## config.mk

```make
export PLATFORM = ihp-sg13g2
export DESIGN_NAME = fp_normalize_pipe_flat
export DESIGN_NICKNAME = d
export VERILOG_FILES = /design/src/rtl/fp_normalize_pipe_if.sv /design/src/rtl/fp_normalize_pipe.sv /design/src/flat_wrapper.sv
export SDC_FILE = /design/constraint.sdc
export NUM_CORES = 1
export LEC_CHECK = 0
export BUFFER_PORTS_ARGS = -buffer_cell sg13g2_buf_1
export CAP_MARGIN = 20
export CORE_UTILIZATION = 35
export DETAILED_ROUTE_END_ITERATION = 16
export SLEW_MARGIN = 0
export SYNTH_ARGS = -nofsm -noshare
export SYNTH_HDL_FRONTEND = slang
export SYNTH_SLANG_ARGS = --single-unit
```

## constraint.sdc

```tcl
create_clock -name clk -period 4.9 [get_ports clk]
set_input_delay 0.735 -clock clk [delete_from_list [all_inputs] [get_ports clk]]
set_output_delay 0.735 -clock clk [all_outputs]
set_load 0.02 [all_outputs]
```

## src/rtl/fp_normalize_pipe_if.sv

```systemverilog
// fp_normalize_pipe_if: valid/ready bus between the significand adder, the normaliser and the rounder
// Ports: in_* carries one operation (sum, exponent, signs, carry, zero, sticky) with in_valid/in_ready;
//        out_* carries the normalised result (mant, exp, grs, flags) with out_valid/out_ready.
interface fp_normalize_pipe_if #(
   parameter int EXP_W = 8,
   parameter int MAN_W = 23
);
   localparam int SUM_W = 2 * (MAN_W + 1);
   logic in_valid, in_ready, in_sign1, in_sign2, in_carry, in_zero, in_sticky;
   logic [SUM_W-1:0] in_mant_sum;
   logic [EXP_W-1:0] in_exp;
   logic out_valid, out_ready, out_underflow, out_overflow;
   logic [MAN_W-1:0] out_mant;
   logic [EXP_W-1:0] out_exp;
   logic [2:0] out_grs;
   modport master (
      output in_valid, in_sign1, in_sign2, in_mant_sum, in_exp, in_carry, in_zero, in_sticky, out_ready,
      input  in_ready, out_valid, out_mant, out_exp, out_grs, out_underflow, out_overflow
   );
   modport slave (
      input  in_valid, in_sign1, in_sign2, in_mant_sum, in_exp, in_carry, in_zero, in_sticky, out_ready,
      output in_ready, out_valid, out_mant, out_exp, out_grs, out_underflow, out_overflow
   );
endinterface

```

## src/rtl/fp_normalize_pipe.sv

```systemverilog
// fp_normalize_pipe: two-stage normaliser between the FP significand adder and the rounder
// Ports: clk; reset_n (async, active low); flush (sync, drops everything in flight);
//        bus (slave side of fp_normalize_pipe_if: operation in, normalised result + GRS + flags out).
module fp_normalize_pipe #(
   parameter int EXP_W = 8,
   parameter int MAN_W = 23
) (
   input  logic               clk,
   input  logic               reset_n,
   input  logic               flush,
   fp_normalize_pipe_if.slave bus
);
   localparam int SUM_W = 2 * (MAN_W + 1);
   localparam int LZC_W = $clog2(SUM_W + 1);
   localparam int H     = SUM_W - 1;
   localparam int EW1   = EXP_W + 1;
   typedef enum logic [2:0] {C_ZERO, C_EXP0, C_OVF, C_CARRY, C_ADD, C_LSH, C_UFL} sel_e;
   logic             s1_valid_q, s1_valid_d, s2_valid_q, s2_valid_d, s1_en, s2_en, eff_add;
   logic [LZC_W-1:0] lz_d, s1_lz_q, shamt_d, s1_shamt_q;
   logic [EW1-1:0]   exp_inc, exp_w;
   sel_e             sel_d, s1_sel_q;
   logic [SUM_W-1:0] s1_sum_q;
   logic [EXP_W-1:0] s1_exp_q, out_exp_d, out_exp_q;
   logic             s1_sticky_q, lost;
   logic [H-1:0]     sh;
   logic [MAN_W-1:0] out_mant_d, out_mant_q;
   logic [2:0]       out_grs_d, out_grs_q;
   logic             out_uf_d, out_uf_q, out_of_d, out_of_q;
   assign s2_en = ~s2_valid_q | bus.out_ready;
   assign s1_en = ~s1_valid_q | s2_en;
   assign bus.in_ready      = s1_en;
   assign bus.out_valid     = s2_valid_q;
   assign bus.out_mant      = out_mant_q;
   assign bus.out_exp       = out_exp_q;
   assign bus.out_grs       = out_grs_q;
   assign bus.out_underflow = out_uf_q;
   assign bus.out_overflow  = out_of_q;
   always_comb begin
      s1_valid_d = flush ? 1'b0 : s1_en ? bus.in_valid : s1_valid_q;
      s2_valid_d = flush ? 1'b0 : s2_en ? s1_valid_q : s2_valid_q;
   end
   // stage 1: leading-zero count, case classification and shift amount
   always_comb begin
      lz_d = LZC_W'(SUM_W);
      for (int i = 0; i < SUM_W; i++) if (bus.in_mant_sum[i]) lz_d = LZC_W'(SUM_W - 1 - i);
      eff_add = (bus.in_sign1 == bus.in_sign2) | bus.in_zero;
      exp_inc = {1'b0, bus.in_exp} + 1'b1;
      sel_d = (bus.in_exp == '0) ? C_EXP0 :
              eff_add ? (bus.in_carry ? ((exp_inc >= {1'b0, {EXP_W{1'b1}}}) ? C_OVF : C_CARRY) : C_ADD) :
              (bus.in_mant_sum == '0) ? C_ZERO :
              (32'(lz_d) < 32'(bus.in_exp)) ? C_LSH : C_UFL;
      // cancellation past the exponent stops at exp 1 so the result lands as a denormal
      shamt_d = (sel_d == C_LSH) ? lz_d : (sel_d == C_UFL) ? LZC_W'(bus.in_exp - 1'b1) : '0;
   end
   // stage 2: the hidden bit sits at sh's implied position H; the carry case is a right shift by one
   always_comb begin
      sh = (s1_sel_q == C_CARRY) ? s1_sum_q[H:1] : H'(s1_sum_q << s1_shamt_q);
      lost = (s1_sel_q == C_CARRY) & s1_sum_q[0];
      out_mant_d = ((s1_sel_q inside {C_ZERO, C_OVF}) || (s1_sel_q == C_EXP0 && s1_sum_q[H -: MAN_W] == '0)) ?
                   '0 : sh[H-1 -: MAN_W];
      out_grs_d = (s1_sel_q inside {C_ZERO, C_OVF}) ? 3'b000 :
                  {sh[H-MAN_W-1], sh[H-MAN_W-2], |sh[H-MAN_W-3:0] | s1_sticky_q | lost};
      exp_w = (s1_sel_q == C_EXP0)  ? EW1'(s1_sum_q[H]) :
              (s1_sel_q == C_CARRY) ? {1'b0, s1_exp_q} + 1'b1 :
              (s1_sel_q == C_ADD)   ? (s1_sum_q[H] ? {1'b0, s1_exp_q} : '0) :
              (s1_sel_q == C_LSH)   ? {1'b0, s1_exp_q} - EW1'(s1_lz_q) :
              (s1_sel_q == C_OVF)   ? {1'b0, {EXP_W{1'b1}}} : '0;
      out_exp_d = exp_w[EXP_W] ? '1 : exp_w[EXP_W-1:0];
      out_uf_d = s1_sel_q == C_UFL;
      out_of_d = s1_sel_q == C_OVF;
   end
   always_ff @(posedge clk or negedge reset_n)
      if (!reset_n) begin
         s1_valid_q  <= 1'b0;
         s2_valid_q  <= 1'b0;
         s1_sum_q    <= '0;
         s1_exp_q    <= '0;
         s1_sticky_q <= 1'b0;
         s1_lz_q     <= '0;
         s1_shamt_q  <= '0;
         s1_sel_q    <= C_ZERO;
         out_mant_q  <= '0;
         out_exp_q   <= '0;
         out_grs_q   <= '0;
         out_uf_q    <= 1'b0;
         out_of_q    <= 1'b0;
      end else begin
         s1_valid_q <= s1_valid_d;
         s2_valid_q <= s2_valid_d;
         if (s1_en) begin
            s1_sum_q    <= bus.in_mant_sum;
            s1_exp_q    <= bus.in_exp;
            s1_sticky_q <= bus.in_sticky;
            s1_lz_q     <= lz_d;
            s1_shamt_q  <= shamt_d;
            s1_sel_q    <= sel_d;
         end
         if (s2_en & s1_valid_q) begin
            out_mant_q <= out_mant_d;
            out_exp_q  <= out_exp_d;
            out_grs_q  <= out_grs_d;
            out_uf_q   <= out_uf_d;
            out_of_q   <= out_of_d;
         end
      end
endmodule
```

## src/flat_wrapper.sv

```systemverilog
// flat-port wrapper written by rule: the top's interface ports become plain ports
module fp_normalize_pipe_flat 
#(
   parameter int EXP_W = 8,
   parameter int MAN_W = 23
)
  (clk, reset_n, flush, bus_in_valid, bus_in_sign1, bus_in_sign2, bus_in_mant_sum, bus_in_exp, bus_in_carry, bus_in_zero, bus_in_sticky, bus_out_ready, bus_in_ready, bus_out_valid, bus_out_mant, bus_out_exp, bus_out_grs, bus_out_underflow, bus_out_overflow);
  fp_normalize_pipe_if #(.EXP_W(EXP_W), .MAN_W(MAN_W)) bus_i ();
  input  logic clk;
  input  logic reset_n;
  input  logic flush;
  input wire logic [$bits(bus_i.in_valid)-1:0] bus_in_valid;
  input wire logic [$bits(bus_i.in_sign1)-1:0] bus_in_sign1;
  input wire logic [$bits(bus_i.in_sign2)-1:0] bus_in_sign2;
  input wire logic [$bits(bus_i.in_mant_sum)-1:0] bus_in_mant_sum;
  input wire logic [$bits(bus_i.in_exp)-1:0] bus_in_exp;
  input wire logic [$bits(bus_i.in_carry)-1:0] bus_in_carry;
  input wire logic [$bits(bus_i.in_zero)-1:0] bus_in_zero;
  input wire logic [$bits(bus_i.in_sticky)-1:0] bus_in_sticky;
  input wire logic [$bits(bus_i.out_ready)-1:0] bus_out_ready;
  output wire logic [$bits(bus_i.in_ready)-1:0] bus_in_ready;
  output wire logic [$bits(bus_i.out_valid)-1:0] bus_out_valid;
  output wire logic [$bits(bus_i.out_mant)-1:0] bus_out_mant;
  output wire logic [$bits(bus_i.out_exp)-1:0] bus_out_exp;
  output wire logic [$bits(bus_i.out_grs)-1:0] bus_out_grs;
  output wire logic [$bits(bus_i.out_underflow)-1:0] bus_out_underflow;
  output wire logic [$bits(bus_i.out_overflow)-1:0] bus_out_overflow;
  assign bus_i.in_valid = bus_in_valid;
  assign bus_i.in_sign1 = bus_in_sign1;
  assign bus_i.in_sign2 = bus_in_sign2;
  assign bus_i.in_mant_sum = bus_in_mant_sum;
  assign bus_i.in_exp = bus_in_exp;
  assign bus_i.in_carry = bus_in_carry;
  assign bus_i.in_zero = bus_in_zero;
  assign bus_i.in_sticky = bus_in_sticky;
  assign bus_i.out_ready = bus_out_ready;
  assign bus_in_ready = bus_i.in_ready;
  assign bus_out_valid = bus_i.out_valid;
  assign bus_out_mant = bus_i.out_mant;
  assign bus_out_exp = bus_i.out_exp;
  assign bus_out_grs = bus_i.out_grs;
  assign bus_out_underflow = bus_i.out_underflow;
  assign bus_out_overflow = bus_i.out_overflow;
  fp_normalize_pipe #(.EXP_W(EXP_W), .MAN_W(MAN_W)) u_core (.clk(clk), .reset_n(reset_n), .flush(flush), .bus(bus_i));
endmodule
```

* Yosys cells after proc, flatten, opt, wreduce, memory -nomap -nowiden *
Index checks and enable logic that the tools add are counted.

operators by class
  reductions and logical operators = 10
  add/subtract/negate cells = 4
  magnitude comparators = 2
  shifts and indexed selects = 1
  bitwise logic cells = 9
  multiplexer cells = 70
  equality and inequality tests = 9

operator list
  kind                                                                                  number
  6-bit two-way mux                                                                     34
  5-bit two-way mux                                                                     16
  48-bit logical NOT                                                                    1
  48-bit by 6-bit << shifter with 47-bit output                                         1
  47-bit two-way mux                                                                    1
  9-bit two-way mux                                                                     4
  8-bit two-way mux                                                                     3
  23-bit logical NOT                                                                    1
  23-bit two-way mux                                                                    1
  22-bit OR reduction                                                                   1
  8-bit by 1-bit adder with 9-bit output (second input constant)                        2
  3-bit == test (second input constant)                                                 5
  3-bit two-way mux                                                                     5
  9-bit by 8-bit greater-or-equal comparator with 1-bit output (second input constant)  1
  8-bit by 6-bit subtractor with 9-bit output                                           1
  8-bit logical NOT                                                                     1
  6-bit by 8-bit less-than comparator with 1-bit output                                 1
  3-bit by 2-bit == test with 1-bit output (second input constant)                      2
  2-bit nonzero test                                                                    3
  6-bit by 1-bit subtractor with 6-bit output (second input constant)                   1
  1-bit two-way mux                                                                     5
  1-bit OR                                                                              5
  3-bit by 1-bit == test with 1-bit output (second input constant)                      1
  3-bit logical NOT                                                                     1
  6 further kinds                                                                       8

storage, ports and cells
  input bits = 66
  output and inout port bits = 38
  word-level logic and storage cells = 118
  bits in registers = 110

* Logic depth before layout (Yosys ltp) *
Gate-level depths: netlist of the first run.

  depth after elaboration = 56
  mapped depth = 12
  depth with buffers taken out = 9

* Worst setup path after synthesis of the first run *
OpenSTA, ideal clock, no wires.

  path kind = input port to flip-flop
  from = in bus_in_mant_sum[20]
  to = reg u_core.s1_shamt_q[3]
  setup time = 119 ps
  setup slack = 2,725 ps
  data required time = 4,781 ps
  buffers on the path = 2
  stages = 11
  arrival = 2,056 ps
  cell sequence = buf_4 > nor4_2 > and4_2 > a21oi_2 > a21o_1 > a221oi_1 > and3_1 > a221oi_1 > buf_2 > or2_1 > nand3_1

between the ends
  cells in the longest elaborated chain, start to end = 36
  elaborated cells between the ends (all ways) = 38
  those cells by class = order compare: 1; eq/ne: 2; mux: 34; reduce/logical: 1

ends and longest elaborated chain
  what                                                   line                     text
  start, declared                                        flat_wrapper.sv:15       input wire logic [$bits(bus_i.in_mant_sum)-1:0] bus_in_mant_sum;
  6-bit two-way mux (28 in a row)                        fp_normalize_pipe.sv:45  for (int i = 0; i < SUM_W; i++) if (bus.in_mant_sum[i]) lz_d = LZC_W'(SUM_W - 1 - i);
  6-bit by 8-bit less-than comparator with 1-bit output  fp_normalize_pipe.sv:51  (32'(lz_d) < 32'(bus.in_exp)) ? C_LSH : C_UFL;
  2-bit two-way mux                                      fp_normalize_pipe.sv:51
  3-bit two-way mux                                      fp_normalize_pipe.sv:50  (bus.in_mant_sum == '0) ? C_ZERO :
  3-bit two-way mux                                      fp_normalize_pipe.sv:49  eff_add ? (bus.in_carry ? ((exp_inc >= {1'b0, {EXP_W{1'b1}}}) ? C_OVF : C_CARRY) : C_ADD) :
  3-bit two-way mux                                      fp_normalize_pipe.sv:48  sel_d = (bus.in_exp == '0) ? C_EXP0 :
  3-bit == test                                          fp_normalize_pipe.sv:53  shamt_d = (sel_d == C_LSH) ? lz_d : (sel_d == C_UFL) ? LZC_W'(bus.in_exp - 1'b1) : '0;
  6-bit two-way mux                                      fp_normalize_pipe.sv:53
  6-bit two-way mux (*)                                  fp_normalize_pipe.sv:53
  end signal, assigned                                   fp_normalize_pipe.sv:95  s1_shamt_q <= shamt_d;
  end, declared                                          fp_normalize_pipe.sv:19  logic [LZC_W-1:0] lz_d, s1_lz_q, shamt_d, s1_shamt_q;

Mark *: on every way between the ends. The rest lies on a longest branch, timed or not.
A chain may end at the register's enable or synchronous reset.

* Worst setup path after layout of the first run *
  from = reg u_core.s1_shamt_q[0]
  to = reg u_core.out_grs_q[0] (netlist: u_core.bus.out_grs[0])

between the ends
  cells in the longest elaborated chain, start to end = 6

ends and longest elaborated chain
  what                                           line                      text
  48-bit by 6-bit << shifter with 47-bit output  fp_normalize_pipe.sv:57   sh = (s1_sel_q == C_CARRY) ? s1_sum_q[H:1] : H'(s1_sum_q << s1_shamt_q);
  47-bit two-way mux                             fp_normalize_pipe.sv:57
  22-bit OR reduction                            fp_normalize_pipe.sv:62   {sh[H-MAN_W-1], sh[H-MAN_W-2], |sh[H-MAN_W-3:0] | s1_sticky_q | lost};
  1-bit OR (2 in a row)                          fp_normalize_pipe.sv:62
  3-bit two-way mux                              fp_normalize_pipe.sv:61   out_grs_d = (s1_sel_q inside {C_ZERO, C_OVF}) ? 3'b000 :
  end signal, assigned                           fp_normalize_pipe.sv:101  out_grs_q <= out_grs_d;
  end, declared                                  fp_normalize_pipe.sv:27   logic [2:0] out_grs_d, out_grs_q;

Every way passes these cells.

==> results of run 1 <==
power by group through the flow:
| stage | Clock, mW | Combinational [mW] | Sequential (mW) |
|---|---|---|---|
| 3_3_place_gp | 0 | 0.491 | 1.37 |
| 6_report | 0.750 | 0.492 | 1.36 |
| 2_1_floorplan | 0 | 0.323 | 1.38 |
| 3_5_place_dp | 0 | 0.492 | 1.37 |
| 4_1_cts | 0.759 | 0.494 | 1.36 |
| 5_1_grt | 0.791 | 0.540 | 1.37 |
final cells by class:
class	count	area, sq um	area share
Multi-Input combinational cell	774	9540	0.548
Sequential cell	110	5390	0.310
Timing Repair Buffer	200	1450	0.0834
Clock buffer	17	749	0.0430
Inverter	49	267	0.0153
Clock inverter	2	10.9	0.000625
worst min-delay path by stage:
stage,start,end,slack [ps],depth (start not counted)
finish,u_core.bus.out_mant[6],u_core.bus.out_mant[6],280,2
global route,u_core.bus.out_grs[1],u_core.bus.out_grs[1],300,2
floorplan,u_core.s1_lz_q[0],u_core.s1_lz_q[0],270,2
global placement,u_core.bus.out_mant[18],u_core.bus.out_mant[18],270,2
detailed placement,u_core.bus.out_mant[0],u_core.bus.out_mant[0],280,2
CTS,u_core.bus.out_mant[18],u_core.bus.out_mant[18],280,2
registers in the layout, indices dropped and copies added (netlist names):
name                      flops
u_core.s1_sum_q              48
u_core.bus.out_mant          23
u_core.bus.out_exp            8
u_core.s1_exp_q               8
u_core.s1_lz_q                6
u_core.s1_shamt_q             6
u_core.bus.out_grs            3
u_core.s1_sel_q               3
u_core.bus.out_overflow       1
u_core.bus.out_underflow      1
u_core.bus.out_valid          1
u_core.s1_sticky_q            1
u_core.s1_valid_q             1
logic make-up after synthesis:
family,share of synthesized area
multiplexers,0.209
XOR/XNOR,0.00901
buffers and inverters,0.0728
flip-flops,0.335
AO/OA/AOI/OAI,0.168
AND/OR/NAND/NOR,0.207
layout by cell type, fill, tap and decap left out, types with 13 or more instances in the layout:
cell	instances
buf_1	200
o21ai_1	111
dfrbpq_1	110
nand2_1	97
mux2_1	87
nor2_1	73
a21oi_1	72
inv_1	51
mux4_1	47
a22oi_1	35
a221oi_1	25
nor2b_1	24
nand2b_1	23
and2_1	23
nor4_1	22
nor3_1	21
a21o_1	21
or2_1	19
buf_16	16
nand3_1	13
layer usage:
metal,part of all wire,track usage,vias to the layer above
Metal5,0.000079,0,-
Metal1,-,-,4108
Metal2,0.46,0.174,3779
Metal3,0.51,0.144,181
Metal4,0.031,0.00258,4
worst reg2reg max path: cells and delay by family, from the launching register on:
family	cells	stage delay (ps)
multiplexers	3	700
buffers and inverters	3	850
AO/OA/AOI/OAI	2	120
flip-flops	1	290
AND/OR/NAND/NOR	3	430
cells in the mapped netlist, drive strengths merged:
cell type,number,area (sq um)
nand4,8,87.1
xor2,3,43.5
a21o,21,267
or4,4,59.9
nor2,75,552
a22oi,35,380
mux2,87,1580
nand3b,5,63.5
a221oi,25,363
a21oi,74,682
o21ai,111,1010
nor2b,24,218
dfrbpq,110,5390
and3,6,76.2
or3,5,63.5
inv,49,267
nand3,13,118
nor3,22,207
and2,23,209
nor4,34,501
nand2b,24,223
mux4,47,1790
xnor2,7,102
nand2,97,704
or2,19,172
buf,114,905
and4,5,74.4
per-stage QoR:
step / util / area, sq um / hold slack (ps) / std cells / worst slack, ps
2_1_floorplan: - / 16100 / 268 / 1047 / 2720
3_3_place_gp: 0.367 / 16600 / 272 / 1133 / 2220
3_5_place_dp: 0.367 / 16600 / 276 / 1133 / 2200
4_1_cts: 0.384 / 17400 / 285 / 1152 / 2410
5_1_grt: 0.384 / 17400 / 302 / 1152 / 2250
6_report: 0.384 / 17400 / 279 / 1152 / 2370
==> results_dict.tcl, run 1 <==
set metrics [dict create \
    layout-drive-gt1-share 0.0321 \
    reg2reg_to "u_core.bus.out_grs[0]" \
    crit_fanout 8 \
    fin_setup_tns_ps 0 \
    ir_drop_mv 3.89 \
    drv_fanout 1 \
    setup.worst_path.start_class "register" \
    cts-root-buf "buf_8" \
    seq_power_share 0.523 \
    yosys_warnings 1 \
    wl_per_cell_microns 32.8 \
    status "finished, violations left" \
    violations "fanout limit" \
    taps 0 \
    die_w_microns 249 \
    cp-endpoint "u_core.bus.out_grs[0]" \
    cts_tree "done" \
    p_per_area_nw_per_um2 150 \
    cp-end-kind "register" \
    start_util 0.355 \
    tightest_slew_ps 416 \
    p_leak_nw 1830 \
    path_cells "buf_1, buf_1, buf_1, mux4_1, mux2_1, mux2_1, nor4_1, and4_1, a21oi_1, nor2b_1, o21ai_1" \
    cp.depth 11 \
    rr_startpoint "u_core.s1_shamt_q[0]" \
    htreeDepth 4 \
    p_sw_uw 587 \
    io_pins 104 \
    numCtsBuffers 17 \
    grt_pass1_wl_microns 56700 \
    grt_max_degree 17 \
    p_clk_frac 0.288 \
    antenna_found_initial 0 \
    post_cts_resized 0 \
    place_hpwl_microns 31600 \
    arrival_ps 2710 \
    fin_skew_ps 3.50 \
    slowest_stage "buf_1" \
    wl_metal4_microns 1180 \
    coreArea_sq_um 45300 \
    grt-ovfl-total 0 \
    setup_viol 0 \
    intPower_mw 2.01 \
    synth_nets 1113 \
    wl_metal2_microns 17500 \
    synth_area_per_cell_sq_um 15.4 \
    fillCellCount 2860 \
    synth_cell_types 37 \
    reg2reg_slack_ps 2370 \
    clkLatencyLatePin_ps 300 \
    drt_wl_total_microns 37800 \
    vias 8072 \
    crit_start "u_core.s1_shamt_q[0]" \
    path_buf_inv 3 \
    die-area_sq_um 62200 \
    hold_viol_final 0 \
    antennaDiodeCount 0 \
    drtIter0Drc 501 \
    r2r.worst_path.cells 11 \
    finalMaxSlewViolations 0 \
    netSwitchingFraction 0.226 \
    cap_violations 0 \
    power_mw 2.60 \
    drc 0 \
    fin_crit_sh 0.517 \
    syn_inst 1047 \
    synth_seq_cells 110 \
    grt_use_total 0.0794 \
    gp_congestion 0.521 \
    clk_path_buf_depth 2 \
    rsz0062_at_grt "no" \
    relSlewSlack 0.834 \
    port_buffers 103 \
    fmax_mhz 395 \
    required_ps 5080 \
    cts_setup_buffers 0 \
    area_growth_pct 8.11 \
    clkSinkCount 110 \
    firstDrtPassIters 4 \
    synth_area_sq_um 16100 \
    row_count 56 \
    postCtsHoldBufs 0 \
    path_delay_family "buffers and inverters" \
    timing.final.crit_period_ps 2530 \
    dieHeight_microns 249 \
    grt_pass1_vias 8209 \
    crit_type "register to register" \
    combinationalPowerShare 0.189 \
    synth_seq_area_share 0.335 \
    postRouteAntennaNets 0 \
    routed_via_density 7.01 \
    hold_class "register to register" \
    cts.clk_slew.worst_paths_ps 30 \
    nets 1218 \
    cpPeakStageDelay_ps 370 \
    wl_metal3_microns 19200 \
    crit_path_frequent_cell "buf_1" \
]
Power figures use the tool's default switching activity.
==> inputs of run 2 (changes only) <==
==> constraint.sdc (replaced) <==
create_clock -name clk -period 2.4 [get_ports clk]
set_input_delay 0.36 -clock clk [delete_from_list [all_inputs] [get_ports clk]]
set_output_delay 0.36 -clock clk [all_outputs]
set_load 0.02 [all_outputs]
==> run 2 against run 1 <==
Largest cell class unchanged. Via count is 2.7% higher. The run still ends with fanout limit unresolved. Sequential power is 110% higher. Cell count is 1.5% higher. Critical path depth is 1 lower. Setup slack worse by 2100 ps. Sequential cell count stayed put. Highest routed layer unchanged. Wire length is 1.9% higher. Global-route usage is 0.13 points higher. First-iteration DRC count is 10% lower. Register-to-register slack worse by 1900 ps. Clock power is 100% higher. Hold slack worse by 99 ps.
==> results_dict.tcl, run 2 (same netlist as run 1, synthesis figures left out) <==
set metrics [dict create \
    status "finished, violations left" \
    violations "fanout limit" \
    grt_max_degree 17 \
    cts_tree "done" \
    drv_fanout 1 \
    rr_startpoint "u_core.s1_shamt_q[0]" \
    finalMaxSlewViolations 0 \
    p_per_area_nw_per_um2 304 \
    clkLatencyLatePin_ps 300 \
    htreeDepth 4 \
    relSlewSlack 0.850 \
    crit_type "input port to register" \
    vias 8292 \
    rsz0062_at_grt "no" \
    io_pins 104 \
    cp.depth 10 \
    fin_setup_tns_ps 0 \
    grt_pass1_wl_microns 57800 \
    setup.worst_path.start_class "input port" \
    grt-ovfl-total 0 \
    largest-register "u_core.s1_sum_q" \
    path_buf_inv 1 \
    numCtsBuffers 17 \
    ir_drop_mv 5.34 \
    drc 0 \
    hold_depth 2 \
    fmax_mhz 473 \
    antenna_found_initial 0 \
    coreArea_sq_um 45300 \
    postCtsHoldBufs 0 \
    dieHeight_microns 249 \
    fin_crit_sh 0.880 \
    taps 0 \
    gp_congestion 0.533 \
    start_util 0.355 \
    area_growth_pct 8.98 \
    wl_per_cell_microns 32.9 \
    reg2reg_slack_ps 430 \
    cts-root-buf "buf_8" \
    place_area_sq_um 16800 \
    firstDrtPassIters 5 \
    grt_pass1_vias 8315 \
    clk_path_buf_depth 2 \
    worstHoldStart "flush" \
    fin_skew_ps 6.18 \
    cts_setup_buffers 0 \
    port_buffers 103 \
    drtIter0Drc 451 \
    antennaDiodeCount 0 \
    cap_violations 0 \
    holdWs_ps 180 \
    row_count 56 \
    setup_viol 0 \
    drt_wl_total_microns 38500 \
    nets 1235 \
    largest_register_ffs 48 \
    clkSinkCount 110 \
    r2r.worst_path.cells 10 \
    routed_via_density 7.09 \
    required_ps 2570 \
    slowest_stage "nand4_1" \
    cts.clk_slew.worst_paths_ps 30 \
    cp-end-kind "register" \
    die-area_sq_um 62200 \
    post_cts_resized 0 \
    arrival_ps 2280 \
    die_w_microns 249 \
    reg2reg_to "u_core.bus.out_mant[17]" \
    p_leak_nw 1810 \
    grt_use_total 0.0807 \
    fin_area_sq_um 17500 \
    layout_common_cells "buf_1 (208), o21ai_1 (111), dfrbpq_1 (110)" \
    hold_class "input port to register" \
    postRouteAntennaNets 0 \
    mostFrequentLayoutCell "buf_1" \
    hold_end "u_core.bus.out_valid" \
    cpPeakStageDelay_ps 370 \
    timing.final.crit_period_ps 2110 \
    hold_viol_final 0 \
    crit_fanout 6 \
    power_mw 5.33 \
    place_hpwl_microns 32200 \
    path_delay_family "simple AND/OR/NAND/NOR gates" \
    tightest_slew_ps 375 \
    layout-drive-gt1-share 0.0393 \
    path_cells "buf_1, nor4_2, nand4_1, nand2b_2, o21ai_1, nor2_2, and2_1, a221oi_1, or2_1, nand3_1" \
]
-- run 2: cell types whose count changed in the layout (fill, tap and decap cells not counted) --
cell,before,now
buf_2,0,9
buf_1,200,208
-- run 2: cell type report --
class,count,area (sq um)
inverters,49,267
repair buffers,217,1590
flip-flops and latches,110,5390
fillers,2887,27800
multi-input cells,774,9540
clock buffers,17,749
clock inverters,2,10.9
-- run 2: worst reg2reg max path: cells and delay by family (launching register included) --
family	cells	stage delay (ps)
AOI/OAI and AO/OA	5	590
buffers and inverters	2	500
muxes	1	310
DFF	1	280
and+or+nand+nor	2	170
-- run 2: report_power, final --
part,total (mW),internal (mW),switching [mW]
Combinational,1.01,0.444,0.568
Clock,1.53,1.00,0.529
Sequential,2.79,2.67,0.116
Total,5.33,4.12,1.21
-- run 2: per-layer routing --
metal,vias to the layer above,global-route usage,wire length [microns],share of wire
Metal5,-,0,25,0.00065
Metal4,9,0.00293,1790,0.047
Metal3,276,0.146,19500,0.51
Metal2,3870,0.176,17200,0.45
Metal1,4137,-,-,-
-- run 2: through the flow --
stage	utilization	setup slack (ps)	cells
after floorplan	-	600	1047
after global placement	0.370	110	1150
after detailed placement	0.370	17.1	1150
after CTS	0.387	340	1169
after global routing	0.387	166	1169
final	0.387	288	1169
-- run 2: worst max path at each step --
stage	from	endpoint	slack [ps]
after CTS	bus_in_mant_sum[33]	u_core.s1_shamt_q[5]	340
after global routing	bus_in_mant_sum[33]	u_core.s1_shamt_q[5]	170
after floorplan	bus_in_mant_sum[20]	u_core.s1_shamt_q[3]	600
final	bus_in_mant_sum[33]	u_core.s1_shamt_q[5]	290
after detailed placement	bus_in_mant_sum[33]	u_core.s1_shamt_q[5]	20
after global placement	bus_in_mant_sum[4]	u_core.s1_shamt_q[3]	110
==> inputs of run 3 (changes only) <==
--- a/config.mk
+++ b/config.mk
@@ -7,8 +7,11 @@
 export LEC_CHECK = 0
 export BUFFER_PORTS_ARGS = -buffer_cell sg13g2_buf_1
 export CAP_MARGIN = 20
+export CELL_PAD_IN_SITES_DETAIL_PLACEMENT = 1
+export CELL_PAD_IN_SITES_GLOBAL_PLACEMENT = 1
 export CORE_UTILIZATION = 35
 export DETAILED_ROUTE_END_ITERATION = 16
+export PLACE_DENSITY_LB_ADDON = 0.1
 export SLEW_MARGIN = 0
 export SYNTH_ARGS = -nofsm -noshare
 export SYNTH_HDL_FRONTEND = slang
==> run 3 against run 2 <==
The run still ends with fanout limit unresolved. Die area unchanged. Clock-buffer cell count unchanged. First-iteration DRC count down 2.2%. Highest routed layer unchanged. Largest cell class unchanged. Wire length up 8.8%.
==> results_dict.tcl, run 3 (same netlist as run 1, synthesis figures left out) <==
set metrics [dict create \
    status "finished, violations left" \
    violations "fanout limit" \
    place_hpwl_microns 35500 \
    htreeDepth 4 \
    layout_common_cells "buf_1 (204), o21ai_1 (111), dfrbpq_1 (110)" \
    antenna_found_initial 0 \
    drt_wl_total_microns 41900 \
    p_per_area_nw_per_um2 305 \
    cap_violations 0 \
    crit_fanout 8 \
    row_count 56 \
    netSwitchingFraction 0.231 \
    arrival_ps 2240 \
    postRouteAntennaNets 0 \
    fin_setup_tns_ps 0 \
    layoutNonFillerInstCount 1173 \
    die-area_sq_um 62200 \
    setup.worst_path.start_class "register" \
    timing.final.crit_period_ps 2060 \
    cts-root-buf "buf_8" \
    fillCellCount 3204 \
    routed_via_density 6.86 \
    place_inst 1154 \
    grt-ovfl-total 0 \
    postCtsHoldBufs 0 \
    setup_viol 0 \
    start_util 0.355 \
    p_sw_mw 1.24 \
    combinationalPowerShare 0.190 \
    hold_viol_final 0 \
    dp_worst_setup_slack_ps 126 \
    fmax_mhz 485 \
    cp-end-kind "register" \
    wl_metal4_microns 939 \
    place_area_sq_um 16900 \
    clkLatencyLatePin_ps 310 \
    ir_drop_mv 6.42 \
    cts_tree "done" \
    vias 8051 \
    utilization 0.389 \
    io_pins 104 \
    drtIter0Drc 441 \
    fin_area_sq_um 17600 \
    finalMaxSlewViolations 0 \
    path_cells "buf_4, buf_2, mux4_1, a21oi_1, o21ai_1, nor4_1, and4_1, a21oi_1, nor2b_1, o21ai_1" \
    mostFrequentLayoutCell "buf_1" \
    drc 0 \
    power_mw 5.37 \
    wl_metal3_microns 21900 \
    nets 1239 \
    slowest_stage "dfrbpq_1" \
    relSlewSlack 0.798 \
    hold_class "input port to register" \
    coreArea_sq_um 45300 \
    cts.clk_slew.worst_paths_ps 30 \
    crit_type "register to register" \
    largest_register_ffs 48 \
    gp_congestion 0.531 \
    rsz0062_at_grt "no" \
    tightest_slew_ps 506 \
    cpPeakStageDelay_ps 360 \
    wl_metal2_microns 19000 \
    grt_use_total 0.0894 \
    seq_power_share 0.519 \
    area_growth_pct 9.44 \
    holdWs_ps 177 \
    post_cts_resized 0 \
    largest-register "u_core.s1_sum_q" \
    grt_pass1_vias 8909 \
    firstDrtPassIters 5 \
    grt_max_degree 17 \
    intPower_mw 4.13 \
    clkSinkCount 110 \
    drv_fanout 1 \
    antennaDiodeCount 0 \
    layout-drive-gt1-share 0.0460 \
    required_ps 2580 \
    p_clk_frac 0.291 \
    die_w_microns 249 \
    grt_pass1_wl_microns 63600 \
    port_buffers 103 \
    dieHeight_microns 249 \
    fin_skew_ps 21.4 \
    wl_per_cell_microns 35.7 \
    taps 0 \
    fin_crit_sh 0.859 \
    cts_setup_buffers 0 \
    clk_path_buf_depth 2 \
    numCtsBuffers 17 \
    setup_slack_ps 339 \
    p_leak_nw 1720 \
]
[run 3: cell count changes in the layout (fill, tap and decap cells not counted), sizes merged]
cell / change
buf: +4
[run 3: power groups by stage]
| stage | sequential (mW) | combinational, mW | clock (mW) |
|---|---|---|---|
| after floorplan | 2.81 | 0.659 | 0 |
| after global placement | 2.81 | 1.02 | 0 |
| after detailed placement | 2.81 | 1.03 | 0 |
| after CTS | 2.79 | 1.03 | 1.59 |
| after global routing | 2.81 | 1.12 | 1.66 |
| final | 2.79 | 1.02 | 1.56 |
[run 3: critical path: cells and delay by family (launching register included)]
| kind | cells | cell delay, ps |
|---|---|---|
| buf+inv | 2 | 400 |
| flops | 1 | 360 |
| compound gates | 4 | 360 |
| mux | 1 | 310 |
| simple gates | 3 | 500 |
[run 3: final timing paths]
check,cells past startpoint,startpoint,slack (ps),endpoint
max,10,u_core.s1_shamt_q[0],340,u_core.bus.out_grs[0]
min,2,flush,180,u_core.bus.out_valid
max reg2reg,10,u_core.s1_shamt_q[0],340,u_core.bus.out_grs[0]
min reg2reg,2,u_core.bus.out_mant[2],280,u_core.bus.out_mant[2]
max in group asynchronous,4,reset_n,1310,u_core.s1_sum_q[9]
min in group asynchronous,1,reset_n,440,u_core.s1_sel_q[1]
[run 3: layer usage]
metal   global-route usage  share of wire  vias to the layer above
Metal3               0.168           0.52                       77
Metal4                   0          0.022                        2
Metal5                   0         0.0012                        -
Metal2               0.190           0.45                     3825
Metal1                   -              -                     4147
[run 3: area by class of cell]
class	instances	area, sq um	share of cell area
multi-input combinational	774	9540	0.541
timing repair buffer	221	1670	0.0945
sequential	110	5390	0.306
inverter	49	267	0.0151
clock inverter	2	10.9	0.000618
clock buffer	17	749	0.0425
